File: config.mk
export PLATFORM = ihp-sg13g2
export DESIGN_NAME = keyed_fsm_lock
export DESIGN_NICKNAME = d
export VERILOG_FILES = /design/src/rtl/keyed_fsm_lock_pkg.sv /design/src/rtl/keyed_fsm_lock_lfsr.sv /design/src/rtl/keyed_fsm_lock.sv
export SDC_FILE = /design/constraint.sdc
export NUM_CORES = 1
export LEC_CHECK = 0
export BUFFER_PORTS_ARGS = -buffer_cell sg13g2_buf_2
export CORE_MARGIN = 35
export CORE_UTILIZATION = 40
export DETAILED_ROUTE_END_ITERATION = 8
export GPL_ROUTABILITY_DRIVEN = 0
export SETUP_SLACK_MARGIN = 0.1
export SYNTH_ARGS = -nofsm -noshare
export SYNTH_HDL_FRONTEND = slang
export SYNTH_SLANG_ARGS = --single-unit
File: constraint.sdc
create_clock -name clk -period 1.5 [get_ports clk]
set_input_delay 0.375 -clock clk [delete_from_list [all_inputs] [get_ports clk]]
set_output_delay 0.375 -clock clk [all_outputs]
set_load 0.005 [all_outputs]
File: src/rtl/keyed_fsm_lock_pkg.sv
// Shared types and constants for the keyed FSM lock: state encoding,
// failure-mode selectors and the scrambler tap table.
package keyed_lock_pkg;

  typedef enum logic [1:0] {
    LOCKED    = 2'd0,
    UNLOCKED  = 2'd1,
    BLACKHOLE = 2'd2
  } lock_state_t;

  localparam int MODE_RETRY     = 0;
  localparam int MODE_BLACKHOLE = 1;

  // Feedback masks for a right-shifting Fibonacci LFSR: bit k of the mask
  // corresponds to polynomial term x^(W-k). Unsupported widths return 0.
  function automatic logic [31:0] lfsr_taps(input int width);
    case (width)
      8:       return 32'h0000_001D;  // x^8+x^6+x^5+x^4+1
      16:      return 32'h0000_002D;  // x^16+x^14+x^13+x^11+1
      24:      return 32'h0000_0087;  // x^24+x^23+x^22+x^17+1
      32:      return 32'hC000_0401;  // x^32+x^22+x^2+x^1+1
      default: return 32'h0000_0000;
    endcase
  endfunction

endpackage

File: src/rtl/keyed_fsm_lock_lfsr.sv
// Fibonacci LFSR scrambler; shifts right with feedback into the MSB and
// holds its value whenever advance is low.
module lock_lfsr
  import keyed_lock_pkg::*;
#(
  parameter int                LFSR_W    = 16,
  parameter logic [LFSR_W-1:0] LFSR_SEED = LFSR_W'(16'hACE1),
  parameter logic [LFSR_W-1:0] TAPS      = LFSR_W'(lfsr_taps(LFSR_W))
) (
  input  logic              clk,
  input  logic              rst_n,
  input  logic              advance,
  output logic [LFSR_W-1:0] state
);

  logic [LFSR_W-1:0] state_reg, state_next;
  logic              feedback;

  if (TAPS == '0) begin : g_bad_taps
    $error("lock_lfsr: no tap mask for LFSR_W=%0d", LFSR_W);
  end

  assign feedback = ^(state_reg & TAPS);

  always_comb begin
    state_next = state_reg;
    if (advance) begin
      state_next = {feedback, state_reg[LFSR_W-1:1]};
    end
  end

  always_ff @(posedge clk or negedge rst_n) begin
    if (!rst_n) begin
      state_reg <= LFSR_SEED;
    end else begin
      state_reg <= state_next;
    end
  end

  assign state = state_reg;

endmodule

File: src/rtl/keyed_fsm_lock.sv
// Sequential key lock: holds the guarded core disabled and scrambles its
// outputs until the configured key sequence is applied on consecutive key_valid edges.
module keyed_fsm_lock
  import keyed_lock_pkg::*;
#(
  parameter int                       KEY_W     = 8,
  parameter int                       SEQ_LEN   = 4,
  parameter logic [SEQ_LEN*KEY_W-1:0] KEY_SEQ   = 32'hE10F3CA5,
  parameter int                       OUT_W     = 16,
  parameter int                       LFSR_W    = 16,
  parameter logic [LFSR_W-1:0]        LFSR_SEED = 16'hACE1,
  parameter int                       MODE      = 0,
  parameter int                       TIMEOUT   = 0,
  localparam int                      SEQ_IDX_W = (SEQ_LEN > 1) ? $clog2(SEQ_LEN) : 1
) (
  input  logic                 clk,
  input  logic                 rst_n,
  input  logic [KEY_W-1:0]     key_in,
  input  logic                 key_valid,
  input  logic                 relock,
  input  logic [OUT_W-1:0]     core_out,
  output logic                 core_en,
  output logic [OUT_W-1:0]     fn_out,
  output logic                 unlocked,
  output logic                 blackhole,
  output logic [SEQ_IDX_W-1:0] seq_idx
);

  localparam int IDLE_W = (TIMEOUT > 0) ? $clog2(TIMEOUT + 1) : 1;

  lock_state_t          state_reg, state_next;
  logic [SEQ_IDX_W-1:0] seq_idx_reg, seq_idx_next;
  logic [IDLE_W-1:0]    idle_reg, idle_next;
  logic [OUT_W-1:0]     fn_out_reg, fn_out_next;
  logic [LFSR_W-1:0]    lfsr_state;
  logic                 lfsr_advance;
  logic [KEY_W-1:0]     step [SEQ_LEN];
  logic                 key_match, last_step, timeout_hit;

  if (OUT_W > LFSR_W) begin : g_bad_out_w
    $error("keyed_fsm_lock: OUT_W=%0d exceeds LFSR_W=%0d", OUT_W, LFSR_W);
  end
  if (LFSR_SEED == '0) begin : g_bad_seed
    $error("keyed_fsm_lock: LFSR_SEED must be non-zero");
  end

  for (genvar gi = 0; gi < SEQ_LEN; gi++) begin : g_step
    assign step[gi] = KEY_SEQ[gi*KEY_W +: KEY_W];
  end

  assign key_match = (key_in == step[seq_idx_reg]);
  assign last_step = (seq_idx_reg == SEQ_IDX_W'(SEQ_LEN - 1));

  // Fires on the TIMEOUT-th consecutive idle cycle with a partial sequence.
  if (TIMEOUT > 0) begin : g_timeout
    assign timeout_hit = (idle_reg == IDLE_W'(TIMEOUT - 1));
  end else begin : g_no_timeout
    assign timeout_hit = 1'b0;
  end

  lock_lfsr #(
    .LFSR_W   (LFSR_W),
    .LFSR_SEED(LFSR_SEED),
    .TAPS     (LFSR_W'(lfsr_taps(LFSR_W)))
  ) u_lfsr (
    .clk    (clk),
    .rst_n  (rst_n),
    .advance(lfsr_advance),
    .state  (lfsr_state)
  );

  always_ff @(posedge clk or negedge rst_n) begin
    if (!rst_n) begin
      state_reg   <= LOCKED;
      seq_idx_reg <= '0;
      idle_reg    <= '0;
    end else begin
      state_reg   <= state_next;
      seq_idx_reg <= seq_idx_next;
      idle_reg    <= idle_next;
    end
  end

  always_comb begin
    state_next   = state_reg;
    seq_idx_next = seq_idx_reg;
    idle_next    = '0;
    case (state_reg)
      LOCKED: begin
        if (relock) begin
          seq_idx_next = '0;
        end else if (key_valid) begin
          if (key_match && last_step) begin
            state_next   = UNLOCKED;
            seq_idx_next = '0;
          end else if (key_match) begin
            seq_idx_next = seq_idx_reg + 1'b1;
          end else begin
            // No overlap matching: a wrong word always restarts at step 0.
            seq_idx_next = '0;
            if (MODE == MODE_BLACKHOLE) begin
              state_next = BLACKHOLE;
            end
          end
        end else if ((TIMEOUT > 0) && (seq_idx_reg != '0)) begin
          if (timeout_hit) begin
            seq_idx_next = '0;
          end else begin
            idle_next = idle_reg + 1'b1;
          end
        end
      end
      UNLOCKED: begin
        if (relock) begin
          state_next   = LOCKED;
          seq_idx_next = '0;
        end
      end
      BLACKHOLE: begin
        state_next = BLACKHOLE;
      end
      default: begin
        state_next   = LOCKED;
        seq_idx_next = '0;
      end
    endcase
  end

  // Outputs decode the registered state, so fn_out lags a state change by one edge.
  always_comb begin
    unlocked     = (state_reg == UNLOCKED);
    blackhole    = (state_reg == BLACKHOLE);
    core_en      = (state_reg == UNLOCKED);
    lfsr_advance = (state_reg != UNLOCKED);
    fn_out_next  = core_out ^ lfsr_state[OUT_W-1:0];
    case (state_reg)
      UNLOCKED:  fn_out_next = core_out;
      BLACKHOLE: fn_out_next = lfsr_state[OUT_W-1:0];
      default:   fn_out_next = core_out ^ lfsr_state[OUT_W-1:0];
    endcase
  end

  always_ff @(posedge clk or negedge rst_n) begin
    if (!rst_n) begin
      fn_out_reg <= '0;
    end else begin
      fn_out_reg <= fn_out_next;
    end
  end

  assign fn_out  = fn_out_reg;
  assign seq_idx = seq_idx_reg;

endmodule

# After elaboration in Yosys (flattened, before gate mapping)
# Index checks and enable logic that the tools add are counted.
# word_totals
reg_bits	36
out_inout_bits	21
elab_cells	38
# classes
add_sub_neg	1
order_cmp	1
n_eq_ne	10
muxes	14
bitwise_logic	3
reduce_logical	5
# op_table
operator	count
$pmux W16 S2	1
$bmux W8 S2	1
$mux W2	8
$mux W8	2
$reduce_xor A16 Y1	1
$xor A16 B16 Y16	1
$pmux W2 S3	2
$eq A8 B8 Y1	1
$ne A2 B2 Y1 const B	4
$eq A2 B2 Y1 const B	2
$reduce_and A4 Y1	1
$ge A3 B3 Y1 const B	1
$ne A3 B3 Y1 const B	1
$not A2 Y3	1
$reduce_and A3 Y1	1
$add A2 B1 Y2 const B	1
$eq A2 B1 Y1 const B	1
$logic_not A2 Y1	1
$ne A2 B1 Y1 const B	1
$logic_and A1 B1 Y1	1
$not A1 Y1	1

# Logic depth before layout (Yosys ltp)
# Gate-level depths: netlist of run 1.
# depth
ltp_word	10
mapped_depth	8
depth_no_buf	5

# Cells and area by module
# From an unflattened synthesis of run 1, not the netlist that was laid out.
# unflattened
cells_unflattened	237
area_unflattened_um2	3797.5
# by_module_without_submodules
module	instances	cells_per_inst	area_per_inst_um2	seq_area_each_um2
keyed_fsm_lock	1	183	2554.7	979.8
lock_lfsr	1	54	1242.9	783.8

# Least setup slack after synthesis of run 1
# No wires, ideal clock.
# synth_timing
kind	in2reg
from	in key_in[1]
to	reg state_reg[0]
setup_ns	0.130
t_arrival_ns	0.920
t_required_ns	1.370
slack_ns	0.450
stages	5
path_cell_list	nand2b_1 nor4_1 a221oi_1 or4_1 o21ai_1
# synth_via
elab_chain_cells	4
# synth_rtl
element	line	text
from (decl)	keyed_fsm_lock.sv:18	input logic [KEY_W-1:0] key_in,
$eq A8 B8 Y1	keyed_fsm_lock.sv:51	assign key_match = (key_in == step[seq_idx_reg]);
$logic_and A1 B1 Y1	keyed_fsm_lock.sv:93	if (key_match && last_step) begin
$ne A2 B2 Y1 (no line)	--	
$reduce_and A4 Y1 (no line)	--	
to (signal assigned)	keyed_fsm_lock.sv:78	state_reg <= state_next;
to (decl)	keyed_fsm_lock.sv:31	lock_state_t state_reg, state_next;
# Every way passes these cells.
# A chain may end at the register's enable or synchronous reset.

# Final worst setup path of run 1
# layout_timing
from	reg state_reg[0]
to	out core_en
# layout_via
elab_chain_cells	1
# layout_rtl
element	line	text
$eq A2 B1 Y1	keyed_fsm_lock.sv:133	core_en = (state_reg == UNLOCKED);
to (decl)	keyed_fsm_lock.sv:22	output logic core_en,
# Every way passes these cells.

==> results of run 1 <==
[per-layer routing]
metal / vias to the layer above / wire [um] / GRT usage [%]
Metal1: 800 / - / -
Metal2: 555 / 3560 / 8.56
Metal3: 15 / 2710 / 5.47
Metal4: 0 / 52 / 0
Metal5: - / 0 / 0
[per-stage QoR]
step	cells	total power [mW]	area, sq um	util, %	setup slack (ns)
floorplan	183	2.25	3210	-	0.450
global placement	240	2.52	3680	49.6	0.334
detailed placement	240	2.52	3680	49.6	0.322
CTS	253	2.98	3840	51.7	0.231
global route	253	3.10	3840	51.7	0.121
finish	253	2.94	3840	51.7	0.248
[placed cells by master, fill, tap and decap left out, drive strengths merged, types with 2 or more instances in the layout]
cell | synthesis | layout
a21oi | 25 | 25
and2 | 2 | 2
buf | 11 | 77
dfrbpq | 36 | 36
inv | 4 | 8
mux2 | 9 | 9
nand2 | 12 | 12
nand2b | 10 | 10
nand3 | 9 | 9
nand3b | 11 | 11
nor2 | 18 | 18
nor2b | 3 | 3
nor3 | 3 | 3
nor4 | 2 | 2
o21ai | 19 | 19
or2 | 3 | 3
xnor2 | 3 | 3
[kinds of logic (layout without fill, tap and decap cells)]
logic type	count (synthesis)	count (layout)	share of synthesized area, %
DFF	36	36	54.9
AOI/OAI and AO/OA	45	45	12.9
muxes	9	9	5.09
buffers and inverters	15	85	4.07
xor gates and xnor gates	4	4	1.81
and+or+nand+nor	74	74	21.2
[report_power, final]
part           total [mW]  internal [mW]  switching [mW]
combinational       0.504          0.307           0.196
clock               0.453          0.228           0.225
sequential           1.98           1.82           0.165
[worst max-delay path, delay by kind of cell (launching register included)]
family                 cells  cell delay, ns
DFF                        1            0.22
and+or+nand+nor            1            0.13
buffers and inverters      3            0.30
[layout make-up]
type	instances	area [sq um]	share of cell area, %
multi-input cells	132	1320	34.3
clock buffers	9	131	3.41
clock inverters	4	21.8	0.568
flip-flops and latches	36	1760	46.0
repair buffers	68	582	15.2
inverters	4	21.8	0.568
[final timing paths]
kind | cells past startpoint | start | end
setup / recovery | 4 | state_reg[0] | core_en
hold / removal | 2 | relock | state_reg[0]
setup reg to reg | 5 | state_reg[1] | u_lfsr.state[6]
hold reg to reg | 1 | u_lfsr.state[13] | fn_out[13]
max in group asynchronous | 3 | rst_n | fn_out[3]
min in group asynchronous | 1 | rst_n | fn_out[10]
==> report_table.html, run 1 <==
<table>
<tr><th>Metric</th><th>Value</th></tr>
<tr><th colspan="2">STA</th></tr>
<tr><td>Final count of hold timing violations</td><td>0</td></tr>
<tr><td>Post-route setup TNS</td><td>0 ns</td></tr>
<tr><td>Total count of max-transition violations in the final report</td><td>0</td></tr>
<tr><td>Minimum clock period</td><td>1.25 ns</td></tr>
<tr><td>Worst slack on hold paths</td><td>0.297 ns</td></tr>
<tr><td>Final Setup Violations</td><td>0</td></tr>
<tr><td>RSZ-0062 raised after global routing</td><td>no</td></tr>
<tr><td>Pins over their fanout limit</td><td>0</td></tr>
<tr><td>Maximum operating frequency</td><td>799 MHz</td></tr>
<tr><td>Worst slew slack as a fraction of its limit</td><td>90.7%</td></tr>
<tr><td>Worst slew pin tran</td><td>0.233 ns</td></tr>
<tr><td>Crit share post-route</td><td>83.4%</td></tr>
<tr><td>Worst Clk Skew</td><td>0.00579 ns</td></tr>
<tr><th colspan="2">Outcome</th></tr>
<tr><td>Run status</td><td>completed</td></tr>
<tr><th colspan="2">Global routing</th></tr>
<tr><td>Initial antenna violation count</td><td>0</td></tr>
<tr><td>First-pass GRT wire length</td><td>9530 um</td></tr>
<tr><td>Remaining Overflow, GRT</td><td>0</td></tr>
<tr><td>Pin count of the biggest net entering global routing</td><td>9</td></tr>
<tr><td>Total Routing Usage GR</td><td>3.42%</td></tr>
<tr><td>Vias in the first global route</td><td>1,420</td></tr>
<tr><th colspan="2">Clock tree</th></tr>
<tr><td>Clock latency of the later-clocked register in the worst-skew pair</td><td>0.23 ns</td></tr>
<tr><td>Clock tree from TritonCTS</td><td>built</td></tr>
<tr><td>Hold bufs inserted after CTS</td><td>0</td></tr>
<tr><td>Post-CTS setup-driven buffer insertion count</td><td>0</td></tr>
<tr><td>Clock Sink Count</td><td>36</td></tr>
<tr><td>Clock-pin transition on the worst setup and hold timing paths</td><td>0.04 ns</td></tr>
<tr><td>Root cell of the clock tree</td><td>sg13g2_buf_4</td></tr>
<tr><td>PostCTS Resize Cnt</td><td>0</td></tr>
<tr><td>Inserted Clock Buffers</td><td>9</td></tr>
<tr><td>Count of H-tree levels built during CTS</td><td>3</td></tr>
<tr><td>Buffer depth of the longest clock path</td><td>2</td></tr>
<tr><th colspan="2">Worst hold path</th></tr>
<tr><td>Hold/Removal Path Class</td><td>in -&gt; reg</td></tr>
<tr><th colspan="2">Synth</th></tr>
<tr><td>Share of the synthesized area in the top cell type</td><td>54.9%</td></tr>
<tr><td>Most common library cells after synthesis</td><td>36 x sg13g2_dfrbpq_1, 25 x sg13g2_a21oi_1, 19 x sg13g2_o21ai_1</td></tr>
<tr><td>Number of synthesis warnings</td><td>1</td></tr>
<tr><td>Portion of the post-synthesis area used by sequential elements</td><td>54.9%</td></tr>
<tr><td>Synth area leader</td><td>sg13g2_dfrbpq_1</td></tr>
<tr><td>Leading post-synthesis cells by cell area</td><td>sg13g2_dfrbpq_1 55%, sg13g2_a21oi_1 7.1%, sg13g2_o21ai_1 5.4%</td></tr>
<tr><td>Post-synthesis net count</td><td>211</td></tr>
<tr><td>Mean instance size in the synthesized netlist</td><td>17.5 sq um</td></tr>
<tr><td>Dominant register cell in the synthesized netlist</td><td>sg13g2_dfrbpq_1</td></tr>
<tr><td>Synth cell types</td><td>25</td></tr>
<tr><td>Most used standard cell by instance count after synthesis</td><td>sg13g2_dfrbpq_1</td></tr>
<tr><td>Number of synthesized register bits</td><td>36</td></tr>
<tr><td>Synthesized netlist cell count</td><td>183</td></tr>
<tr><td>Area of the mapped netlist</td><td>3210 sq um</td></tr>
<tr><th colspan="2">Critical path</th></tr>
<tr><td>Maximum fanout encountered on the critical timing path</td><td>5</td></tr>
<tr><td>Class of the most critical setup path</td><td>reg -&gt; out</td></tr>
<tr><td>Required time of the critical path</td><td>1.12 ns</td></tr>
<tr><td>Endpoint class of the critical path</td><td>output port</td></tr>
<tr><td>Critical path cell sequence</td><td>nand2b_1 -&gt; buf_1 -&gt; inv_1 -&gt; buf_2</td></tr>
<tr><td>Nature of the critical path startpoint</td><td>register</td></tr>
<tr><td>Worst EP arrival</td><td>0.88 ns</td></tr>
<tr><td>Setup slack, reg-to-reg</td><td>0.38 ns</td></tr>
<tr><td>Cell with the largest stage delay on the worst path</td><td>sg13g2_dfrbpq_1</td></tr>
<tr><td>Largest stage delay on the critical path</td><td>0.22 ns</td></tr>
<tr><th colspan="2">Pwr</th></tr>
<tr><td>Static leakage</td><td>243 nW</td></tr>
<tr><td>Power Dens Cells</td><td>767 nW/um^2</td></tr>
<tr><td>IR Drop Worst-Case VDD</td><td>4.95 mV</td></tr>
<tr><th colspan="2">Die</th></tr>
<tr><td>DIE AREA</td><td>25,500 sq um</td></tr>
<tr><td>FP Rows</td><td>22</td></tr>
<tr><td>Initial Utilization</td><td>43.2%</td></tr>
<tr><td>Well-Tap Cells</td><td>0</td></tr>
<tr><td>Ports</td><td>49</td></tr>
<tr><td>Core region area</td><td>7420 sq um</td></tr>
<tr><td>Die X</td><td>160 um</td></tr>
<tr><td>Height of the die</td><td>160 um</td></tr>
<tr><th colspan="2">Placement</th></tr>
<tr><td>Count of input and output buffers</td><td>48</td></tr>
<tr><td>Sum of net half-perimeters after detailed placement</td><td>5060 um</td></tr>
<tr><th colspan="2">Detailed routing</th></tr>
<tr><td>Detailed-route DRC error count</td><td>0</td></tr>
<tr><td>Mean routed wirelength per cell</td><td>25.0 um</td></tr>
<tr><td>Detailed Routing Iterations Pass 1</td><td>4</td></tr>
<tr><td>DRC marker count from the first detailed-route iteration</td><td>82</td></tr>
<tr><td>Via count of the routed design</td><td>1,370</td></tr>
<tr><td>Post-detailed-route via-to-cell ratio</td><td>5.42</td></tr>
<tr><td>Total Wirelength</td><td>6320 um</td></tr>
<tr><td>DRT antenna net count</td><td>0</td></tr>
<tr><th colspan="2">Cells and area</th></tr>
<tr><td>Fill count</td><td>439</td></tr>
<tr><td>Layout-stage area growth over the synthesis result</td><td>19.5%</td></tr>
<tr><td>Ratio of cells with drive above 1 in the final layout</td><td>24.1%</td></tr>
<tr><td>Nets</td><td>279</td></tr>
<tr><td>Total inserted antenna cells</td><td>0</td></tr>
<tr><th colspan="2">Job</th></tr>
<tr><td>Number of maximum-capacitance violations</td><td>0</td></tr>
</table>
No activity file was read; power rests on OpenSTA's default activity.
==> run 2, diff against run 1 <==
--- a/config.mk
+++ b/config.mk
@@ -5,11 +5,13 @@
 export SDC_FILE = /design/constraint.sdc
 export NUM_CORES = 1
 export LEC_CHECK = 0
+export ABC_AREA = 1
 export BUFFER_PORTS_ARGS = -buffer_cell sg13g2_buf_2
 export CORE_MARGIN = 35
 export CORE_UTILIZATION = 40
 export DETAILED_ROUTE_END_ITERATION = 8
 export GPL_ROUTABILITY_DRIVEN = 0
+export PLACE_DENSITY = 0.66
 export SETUP_SLACK_MARGIN = 0.1
 export SYNTH_ARGS = -nofsm -noshare
 export SYNTH_HDL_FRONTEND = slang
==> constraint.sdc (replaced) <==
create_clock -name clk -period 1 [get_ports clk]
set_input_delay 0.25 -clock clk [delete_from_list [all_inputs] [get_ports clk]]
set_output_delay 0.25 -clock clk [all_outputs]
set_load 0.005 [all_outputs]
==> run 2 against run 1 <==
  * Sequential cell count is the same
  * Die area is the same
  * Final area grew 3.5%
  * Hold slack lost 0.086 ns
  * Via count shrank 4.7%
  * Sequential share of layout area shrank 1.4 points
  * Clock power grew 45%
  * Largest cell class unchanged
==> report_table.html, run 2 <==
<table>
<tr><th>Metric</th><th>Value</th></tr>
<tr><th colspan="2">Cells and area</th></tr>
<tr><td>Total inserted antenna cells</td><td>0 (unchanged)</td></tr>
<tr><td>Nets</td><td>293 (+5.0%)</td></tr>
<tr><td>Most frequent cells in the layout</td><td>49 x sg13g2_buf_2, 41 x sg13g2_nand2_1, 32 x sg13g2_dfrbpq_1, 21 x sg13g2_inv_1, 18 x sg13g2_xnor2_1</td></tr>
<tr><td>Design area</td><td>3970 sq um (+3.5%)</td></tr>
<tr><td>Layout-stage area growth over the synthesis result</td><td>23.7%</td></tr>
<tr><td>Non-Filler Instances</td><td>267 (+5.5%)</td></tr>
<tr><td>Fill count</td><td>443 (+0.91%)</td></tr>
<tr><td>Commonest non-fill, non-tap cell in the layout</td><td>sg13g2_buf_2</td></tr>
<tr><td>Ratio of cells with drive above 1 in the final layout</td><td>35.2% (+11 points)</td></tr>
<tr><th colspan="2">Synth</th></tr>
<tr><td>Most common library cells after synthesis</td><td>42 x sg13g2_nand2_1, 36 x sg13g2_dfrbpq_1, 18 x sg13g2_xnor2_1</td></tr>
<tr><td>Number of synthesized register bits</td><td>36 (unchanged)</td></tr>
<tr><td>Synth cell types</td><td>21 (-16%)</td></tr>
<tr><td>Post-synthesis net count</td><td>219 (+3.8%)</td></tr>
<tr><td>Share of the synthesized area in the top cell type</td><td>54.9% (about the same)</td></tr>
<tr><td>Dominant register cell in the synthesized netlist</td><td>sg13g2_dfrbpq_1</td></tr>
<tr><td>Synthesized netlist cell count</td><td>191 (+4.4%)</td></tr>
<tr><td>Mean instance size in the synthesized netlist</td><td>16.8 sq um (-4.2%)</td></tr>
<tr><td>Portion of the post-synthesis area used by sequential elements</td><td>54.9% (about the same)</td></tr>
<tr><td>Number of synthesis warnings</td><td>1 (unchanged)</td></tr>
<tr><td>Area of the mapped netlist</td><td>3210 sq um (unchanged)</td></tr>
<tr><td>Synth area leader</td><td>sg13g2_dfrbpq_1</td></tr>
<tr><td>Most used standard cell by instance count after synthesis</td><td>sg13g2_nand2_1</td></tr>
<tr><td>Leading post-synthesis cells by cell area</td><td>sg13g2_dfrbpq_1 55%, sg13g2_nand2_1 9.5%, sg13g2_xnor2_1 8.1%</td></tr>
<tr><th colspan="2">Pwr</th></tr>
<tr><td>Overall power consumption</td><td>4.65 mW (+58%)</td></tr>
<tr><td>Clock group share of total power</td><td>14.2% (-1.2 points)</td></tr>
<tr><td>Power Dens Cells</td><td>1170 nW/um^2 (+53%)</td></tr>
<tr><td>Static leakage</td><td>236 nW (-2.7%)</td></tr>
<tr><td>Part of the total power dissipated in combinational logic</td><td>21.7% (+4.6 points)</td></tr>
<tr><td>Sw Pwr</td><td>0.887 mW (+51%)</td></tr>
<tr><td>IR Drop Worst-Case VDD</td><td>7.73 mV (+56%)</td></tr>
<tr><td>Switching fraction of total power</td><td>19.1% (-0.85 points)</td></tr>
<tr><td>Power share of the sequential group</td><td>64.1% (-3.4 points)</td></tr>
<tr><td>Pint</td><td>3.76 mW (+60%)</td></tr>
<tr><th colspan="2">STA</th></tr>
<tr><td>Pins over their fanout limit</td><td>0 (unchanged)</td></tr>
<tr><td>Maximum operating frequency</td><td>1050 MHz</td></tr>
<tr><td>Worst Slack Setup Final</td><td>0.0472 ns (-0.201 ns)</td></tr>
<tr><td>Final Setup Violations</td><td>0 (unchanged)</td></tr>
<tr><td>Total count of max-transition violations in the final report</td><td>0 (unchanged)</td></tr>
<tr><td>Minimum clock period</td><td>0.953 ns</td></tr>
<tr><td>Worst slew slack as a fraction of its limit</td><td>90.9% (+0.24 points)</td></tr>
<tr><td>RSZ-0062 raised after global routing</td><td>yes</td></tr>
<tr><td>Crit share post-route</td><td>95.3%</td></tr>
<tr><td>Worst Clk Skew</td><td>0.00463 ns (-0.00116 ns)</td></tr>
<tr><td>Worst slew pin tran</td><td>0.227 ns (-0.00603 ns)</td></tr>
<tr><td>Final count of hold timing violations</td><td>0 (unchanged)</td></tr>
<tr><th colspan="2">Job</th></tr>
<tr><td>Number of maximum-capacitance violations</td><td>0 (unchanged)</td></tr>
<tr><th colspan="2">Global routing</th></tr>
<tr><td>Pin count of the biggest net entering global routing</td><td>9 (unchanged)</td></tr>
<tr><td>Remaining Overflow, GRT</td><td>0 (unchanged)</td></tr>
<tr><td>Vias in the first global route</td><td>1,431 (+0.77%)</td></tr>
<tr><td>Total Routing Usage GR</td><td>3.42% (-0.0075 points)</td></tr>
<tr><td>First-pass GRT wire length</td><td>9480 um (-0.52%)</td></tr>
<tr><td>Initial antenna violation count</td><td>0 (unchanged)</td></tr>
<tr><th colspan="2">Detailed routing</th></tr>
<tr><td>DRC marker count from the first detailed-route iteration</td><td>48 (-41%)</td></tr>
<tr><td>Detailed Routing Iterations Pass 1</td><td>4 (unchanged)</td></tr>
<tr><td>DRT antenna net count</td><td>0 (unchanged)</td></tr>
<tr><td>Mean routed wirelength per cell</td><td>23.0 um (-8.1%)</td></tr>
<tr><td>Detailed-route DRC error count</td><td>0 (unchanged)</td></tr>
<tr><td>Via count of the routed design</td><td>1,305 (-4.7%)</td></tr>
<tr><td>Post-detailed-route via-to-cell ratio</td><td>4.89 (-9.7%)</td></tr>
<tr><td>Total Wirelength</td><td>6130 um (-3.0%)</td></tr>
<tr><th colspan="2">Critical path</th></tr>
<tr><td>Endpoint class of the critical path</td><td>output port</td></tr>
<tr><td>Maximum fanout encountered on the critical timing path</td><td>3 (-2)</td></tr>
<tr><td>Nature of the critical path startpoint</td><td>register</td></tr>
<tr><td>Worst EP arrival</td><td>0.70 ns (-0.18 ns)</td></tr>
<tr><td>Required time of the critical path</td><td>0.75 ns (-0.37 ns)</td></tr>
<tr><td>Class of the most critical setup path</td><td>reg -&gt; out</td></tr>
<tr><th colspan="2">Die</th></tr>
<tr><td>FP Rows</td><td>22 (unchanged)</td></tr>
<tr><td>DIE AREA</td><td>25,500 sq um (unchanged)</td></tr>
<tr><td>Core region area</td><td>7420 sq um (unchanged)</td></tr>
<tr><td>Initial Utilization</td><td>43.2% (unchanged)</td></tr>
<tr><td>Height of the die</td><td>160 um (unchanged)</td></tr>
<tr><td>Die X</td><td>160 um (unchanged)</td></tr>
<tr><td>Well-Tap Cells</td><td>0 (unchanged)</td></tr>
<tr><td>Ports</td><td>49 (unchanged)</td></tr>
<tr><th colspan="2">Clock tree</th></tr>
<tr><td>Hold bufs inserted after CTS</td><td>0 (unchanged)</td></tr>
<tr><td>Clock Sink Count</td><td>36 (unchanged)</td></tr>
<tr><td>Root cell of the clock tree</td><td>sg13g2_buf_4</td></tr>
<tr><td>Clock tree from TritonCTS</td><td>built</td></tr>
<tr><td>Clock-pin transition on the worst setup and hold timing paths</td><td>0.04 ns (about the same)</td></tr>
<tr><td>Inserted Clock Buffers</td><td>9 (unchanged)</td></tr>
<tr><td>Clock latency of the later-clocked register in the worst-skew pair</td><td>0.22 ns (about the same)</td></tr>
<tr><td>Buffer depth of the longest clock path</td><td>2 (unchanged)</td></tr>
<tr><td>Count of H-tree levels built during CTS</td><td>3 (unchanged)</td></tr>
<tr><th colspan="2">Worst hold path</th></tr>
<tr><td>Hold/Removal Path Class</td><td>in -&gt; reg</td></tr>
<tr><th colspan="2">Placement</th></tr>
<tr><td>Count of input and output buffers</td><td>48 (unchanged)</td></tr>
<tr><td>Sum of net half-perimeters after detailed placement</td><td>5000 um (-1.1%)</td></tr>
<tr><td>Cell area after placement</td><td>3670 sq um (-0.39%)</td></tr>
<tr><td>DP Cell Count</td><td>249 (+3.8%)</td></tr>
<tr><td>Setup WS pre-CTS</td><td>0.0734 ns (-0.248 ns)</td></tr>
<tr><th colspan="2">Outcome</th></tr>
<tr><td>Run status</td><td>completed</td></tr>
</table>
[run 2: per-stage QoR]
stage                     utilization [%]  TNS [ns]  hold slack, ns
after floorplan                         -         0           0.269
after CTS                            52.5         0           0.204
after detailed placement             49.4         0           0.287
after global placement               49.4         0           0.281
after global routing                 53.5   -0.0196           0.192
final                                53.5         0           0.210
[run 2: worst max-delay path, cell delays in order, from the launching register on]
cell	delay, ns
sg13g2_dfrbpq_2	0.20
sg13g2_inv_4	0.03
sg13g2_nand2_2	0.07
sg13g2_inv_4	0.04
sg13g2_buf_8	0.07
sg13g2_buf_8	0.06
[run 2: kinds of logic (layout without fill, tap and decap cells)]
| logic type | count (synthesis) | after routing | share of synthesized area (%) |
|---|---|---|---|
| AOI/OAI and AO/OA | 19 | 19 | 6.33 |
| xor gates and xnor gates | 20 | 20 | 9.04 |
| buffers and inverters | 27 | 103 | 7.12 |
| DFF | 36 | 36 | 54.9 |
| and+or+nand+nor | 89 | 89 | 22.6 |
[run 2: area by class of cell]
type,instances,area [sq um],area share (%)
Sequential cell,36,1770,44.6
Multi-Input combinational cell,128,1260,31.7
Inverter,22,136,3.43
Clock inverter,4,21.8,0.548
Clock buffer,9,131,3.29
Timing Repair Buffer,68,655,16.5
[run 2: power groups by stage]
stage	Clock [mW]	Sequential (mW)	Combinational, mW
after floorplan	0	2.99	0.544
after global placement	0	2.99	0.986
after detailed placement	0	3.00	0.998
after CTS	0.677	2.98	1.01
after global routing	0.731	3.01	1.14
final	0.659	2.98	1.01
[run 2: worst paths after layout]
kind / start / to / slack, ns / cells past startpoint
max: state_reg[1] / core_en / 0.05 / 5
min: core_out[2] / fn_out[2] / 0.21 / 3
max reg2reg: state_reg[1] / u_lfsr.state[4] / 0.09 / 7
min reg2reg: state_reg[0] / state_reg[1] / 0.29 / 1
max in group asynchronous: rst_n / state_reg[0] / 0.45 / 2
min in group asynchronous: rst_n / fn_out[10] / 0.26 / 1
[run 2: routing by layer]
metal / track usage (%) / routed length [um]
Metal2: 8.56 / 3490
Metal3: 5.44 / 2600
Metal4: 0 / 42
Metal5: 0 / 0
[run 2: timing repair]
| item | CTS | global route |
|---|---|---|
| setup buffers | 4 | 1 |
| resized for setup | 6 | 18 |
| endpoints found under the setup margin | 5 | 35 |
| pin swaps | 1 | 5 |
==> run 3, diff against run 2 <==
--- a/config.mk
+++ b/config.mk
@@ -9,9 +9,9 @@
 export BUFFER_PORTS_ARGS = -buffer_cell sg13g2_buf_2
 export CORE_MARGIN = 35
 export CORE_UTILIZATION = 40
+export CTS_CLUSTER_DIAMETER = 200
 export DETAILED_ROUTE_END_ITERATION = 8
 export GPL_ROUTABILITY_DRIVEN = 0
-export PLACE_DENSITY = 0.66
 export SETUP_SLACK_MARGIN = 0.1
 export SYNTH_ARGS = -nofsm -noshare
 export SYNTH_HDL_FRONTEND = slang
==> constraint.sdc (replaced) <==
create_clock -name clk -period 1.1 [get_ports clk]
set_input_delay 0.275 -clock clk [delete_from_list [all_inputs] [get_ports clk]]
set_output_delay 0.275 -clock clk [all_outputs]
set_load 0.005 [all_outputs]
==> run 3 against run 2 <==
  * Via count increased by 1.5%
  * Hold slack gained 0.024 ns
  * Cell count is 3.0% higher
  * Sequential power is 9.1% lower
  * Die area is the same
  * Critical path depth is 1 lower
  * Critical endpoint is now blackhole
==> report_table.html, run 3 (synthesis results as in run 2) <==
<table>
<tr><th>Metric</th><th>Value</th></tr>
<tr><th colspan="2">Critical path</th></tr>
<tr><td>Class of the most critical setup path</td><td>reg -&gt; out</td></tr>
<tr><td>Critical path's top delay family</td><td>flip-flops</td></tr>
<tr><td>Nature of the critical path startpoint</td><td>register</td></tr>
<tr><td>Worst r2r path cells</td><td>6 (-1)</td></tr>
<tr><td>Largest stage delay on the critical path</td><td>0.20 ns (about the same)</td></tr>
<tr><td>Maximum fanout encountered on the critical timing path</td><td>3 (unchanged)</td></tr>
<tr><td>Worst EP arrival</td><td>0.70 ns (about the same)</td></tr>
<tr><td>Count of buffering cells on the critical path with inverters included</td><td>3 (-1)</td></tr>
<tr><td>Required time of the critical path</td><td>0.82 ns (+0.07 ns)</td></tr>
<tr><td>Setup slack, reg-to-reg</td><td>0.15 ns (+0.06 ns)</td></tr>
<tr><td>Cell with the largest stage delay on the worst path</td><td>sg13g2_dfrbpq_2</td></tr>
<tr><td>Worst reg2reg path endpoint</td><td>seq_idx[0]</td></tr>
<tr><td>Endpoint class of the critical path</td><td>output port</td></tr>
<tr><td>Critical path cell sequence</td><td>inv_4 -&gt; buf_4 -&gt; nor2_2 -&gt; buf_2</td></tr>
<tr><td>Crit path launch</td><td>state_reg[1]</td></tr>
<tr><td>Reg-to-reg startpoint</td><td>state_reg[0]</td></tr>
<tr><th colspan="2">Worst hold path</th></tr>
<tr><td>WHS Endpoint</td><td>fn_out[12]</td></tr>
<tr><td>Hold/Removal Path Class</td><td>in -&gt; reg</td></tr>
<tr><td>Start point of the worst hold path</td><td>core_out[12]</td></tr>
<tr><td>Depth of the worst hold-timing path</td><td>3 (unchanged)</td></tr>
<tr><th colspan="2">Global routing</th></tr>
<tr><td>Pin count of the biggest net entering global routing</td><td>9 (unchanged)</td></tr>
<tr><td>Vias in the first global route</td><td>1,436 (+0.35%)</td></tr>
<tr><td>Initial antenna violation count</td><td>0 (unchanged)</td></tr>
<tr><td>Remaining Overflow, GRT</td><td>0 (unchanged)</td></tr>
<tr><td>First-pass GRT wire length</td><td>9540 um (+0.69%)</td></tr>
<tr><td>Total Routing Usage GR</td><td>3.42% (unchanged)</td></tr>
<tr><th colspan="2">Detailed routing</th></tr>
<tr><td>Total Wirelength</td><td>6230 um (+1.5%)</td></tr>
<tr><td>Metal3 Routed Length</td><td>2600 um (-0.19%)</td></tr>
<tr><td>Metal4 Wirelength</td><td>86 um (+100%)</td></tr>
<tr><td>Metal2 wire length</td><td>3540 um (+1.6%)</td></tr>
<tr><td>Post-detailed-route via-to-cell ratio</td><td>4.81 (-1.5%)</td></tr>
<tr><td>Mean routed wirelength per cell</td><td>22.6 um (-1.4%)</td></tr>
<tr><td>DRC marker count from the first detailed-route iteration</td><td>64 (+33%)</td></tr>
<tr><td>Detailed-route DRC error count</td><td>0 (unchanged)</td></tr>
<tr><td>Detailed Routing Iterations Pass 1</td><td>4 (unchanged)</td></tr>
<tr><td>Via count of the routed design</td><td>1,324 (+1.5%)</td></tr>
<tr><td>DRT antenna net count</td><td>0 (unchanged)</td></tr>
<tr><th colspan="2">Cells and area</th></tr>
<tr><td>Sequential Area</td><td>1770 sq um (-0.20%)</td></tr>
<tr><td>Nets</td><td>301 (+2.7%)</td></tr>
<tr><td>Multi-input combinational cell area</td><td>1240 sq um (-1.2%)</td></tr>
<tr><td>Final cell utilization of the core</td><td>54.5% (+1.0 points)</td></tr>
<tr><td>Fill count</td><td>423 (-4.5%)</td></tr>
<tr><td>Commonest non-fill, non-tap cell in the layout</td><td>sg13g2_buf_2</td></tr>
<tr><td>Total inserted antenna cells</td><td>0 (unchanged)</td></tr>
<tr><td>Non-Filler Instances</td><td>275 (+3.0%)</td></tr>
<tr><td>Layout-stage area growth over the synthesis result</td><td>26.1%</td></tr>
<tr><td>Most frequent cells in the layout</td><td>50 x sg13g2_buf_2, 42 x sg13g2_nand2_1, 34 x sg13g2_dfrbpq_1, 21 x sg13g2_inv_1, 19 x sg13g2_buf_1</td></tr>
<tr><td>Ratio of cells with drive above 1 in the final layout</td><td>32.0% (-3.2 points)</td></tr>
<tr><th colspan="2">STA</th></tr>
<tr><td>RSZ-0062 raised after global routing</td><td>yes</td></tr>
<tr><td>Minimum clock period</td><td>0.978 ns</td></tr>
<tr><td>Pins over their fanout limit</td><td>0 (unchanged)</td></tr>
<tr><td>Final Setup Violations</td><td>0 (unchanged)</td></tr>
<tr><td>Final count of hold timing violations</td><td>0 (unchanged)</td></tr>
<tr><td>Post-route setup TNS</td><td>0 ns (unchanged)</td></tr>
<tr><td>Crit share post-route</td><td>88.9%</td></tr>
<tr><td>Worst Slack Setup Final</td><td>0.122 ns (+0.0748 ns)</td></tr>
<tr><td>Worst Clk Skew</td><td>0.00515 ns (+0.000523 ns)</td></tr>
<tr><td>Worst slew pin tran</td><td>0.216 ns (-0.0114 ns)</td></tr>
<tr><td>Worst slew slack as a fraction of its limit</td><td>91.4% (+0.45 points)</td></tr>
<tr><td>Total count of max-transition violations in the final report</td><td>0 (unchanged)</td></tr>
<tr><td>Maximum operating frequency</td><td>1020 MHz</td></tr>
<tr><th colspan="2">Outcome</th></tr>
<tr><td>Run status</td><td>completed</td></tr>
<tr><th colspan="2">Clock tree</th></tr>
<tr><td>Clock Sink Count</td><td>36 (unchanged)</td></tr>
<tr><td>Buffer depth of the longest clock path</td><td>2 (unchanged)</td></tr>
<tr><td>Root cell of the clock tree</td><td>sg13g2_buf_4</td></tr>
<tr><td>Count of H-tree levels built during CTS</td><td>3 (unchanged)</td></tr>
<tr><td>Inserted Clock Buffers</td><td>9 (unchanged)</td></tr>
<tr><td>Clock latency of the later-clocked register in the worst-skew pair</td><td>0.22 ns (about the same)</td></tr>
<tr><td>Hold bufs inserted after CTS</td><td>0 (unchanged)</td></tr>
<tr><td>Clock tree from TritonCTS</td><td>built</td></tr>
<tr><td>Clock-pin transition on the worst setup and hold timing paths</td><td>0.04 ns (about the same)</td></tr>
<tr><th colspan="2">Placement</th></tr>
<tr><td>Setup WS pre-CTS</td><td>0.125 ns (+0.0513 ns)</td></tr>
<tr><td>Sum of net half-perimeters after detailed placement</td><td>5080 um (+1.6%)</td></tr>
<tr><td>Count of input and output buffers</td><td>48 (unchanged)</td></tr>
<tr><td>DP Cell Count</td><td>250 (+0.40%)</td></tr>
<tr><th colspan="2">Job</th></tr>
<tr><td>Number of maximum-capacitance violations</td><td>0 (unchanged)</td></tr>
<tr><th colspan="2">Die</th></tr>
<tr><td>Core region area</td><td>7420 sq um (unchanged)</td></tr>
<tr><td>DIE AREA</td><td>25,500 sq um (unchanged)</td></tr>
<tr><td>FP Rows</td><td>22 (unchanged)</td></tr>
<tr><td>Well-Tap Cells</td><td>0 (unchanged)</td></tr>
<tr><td>Die X</td><td>160 um (unchanged)</td></tr>
<tr><td>Ports</td><td>49 (unchanged)</td></tr>
<tr><td>Initial Utilization</td><td>43.2% (unchanged)</td></tr>
<tr><td>Height of the die</td><td>160 um (unchanged)</td></tr>
<tr><th colspan="2">Pwr</th></tr>
<tr><td>IR Drop Worst-Case VDD</td><td>9.53 mV (+23%)</td></tr>
<tr><td>Power Dens Cells</td><td>1040 nW/um^2 (-12%)</td></tr>
<tr><td>Static leakage</td><td>235 nW (-0.32%)</td></tr>
</table>
[run 3: cell count changes in the layout (fill, tap and decap cells not counted), moves of 2 or more]
cell | previous run | this run
sg13g2_nor3_2 | 0 | 3
sg13g2_dfrbpq_1 | 32 | 34
sg13g2_buf_8 | 4 | 6
sg13g2_nor3_1 | 3 | 0
sg13g2_nor2_1 | 14 | 17
sg13g2_dfrbpq_2 | 4 | 2
sg13g2_nor2b_2 | 7 | 1
sg13g2_buf_1 | 14 | 19
sg13g2_nor2b_1 | 3 | 9
sg13g2_nor2_2 | 9 | 6
[run 3: layout make-up]
| class | instances | area share (%) |
|---|---|---|
| clock inverter | 4 | 0.538 |
| sequential | 36 | 43.7 |
| inverter | 22 | 3.36 |
| timing repair buffer | 76 | 18.5 |
| clock buffer | 9 | 3.23 |
| multi-input combinational | 128 | 30.7 |
[run 3: through the flow]
step,hold WS (ns),area (sq um),total power [mW]
after global routing,0.219,4050,4.41
final,0.235,4050,4.19
after global placement,0.279,3710,3.62
after detailed placement,0.283,3710,3.64
after CTS,0.220,3970,4.25
after floorplan,0.269,3210,3.21
[run 3: power by group]
part | total [mW] | switching [mW] | internal (mW)
Sequential | 2.71 | 0.136 | 2.57
Clock | 0.597 | 0.287 | 0.310
Combinational | 0.885 | 0.384 | 0.501
[run 3: worst max-delay path by stage]
stage | endpoint | slack, ns | cells past startpoint
after floorplan | unlocked | 0.27 | 4
after global placement | seq_idx[0] | 0.17 | 6
after detailed placement | seq_idx[0] | 0.12 | 6
after CTS | core_en | 0.1 | 5
after global routing | core_en | 0.06 | 5
final | blackhole | 0.12 | 4
[run 3: timing repair]
item / in CTS / in global routing
gates resized for setup: 9 / 6
cloned: 0 / 0
setup buffers: 6 / 6
setup endpoints to repair: 2 / 9
pin swaps: 0 / 4
[run 3: per-layer routing]
metal / part of all wire, % / global-route usage [%]
Metal4: 1.4 / 0
Metal2: 57 / 8.73
Metal3: 42 / 5.30
Metal5: 0 / 0
[run 3: worst reg2reg max path, delay by kind of cell (launching register included)]
kind	cells	stage delay, ns
AND/OR/NAND/NOR	4	0.45
buffers and inverters	2	0.20
flip-flops	1	0.19
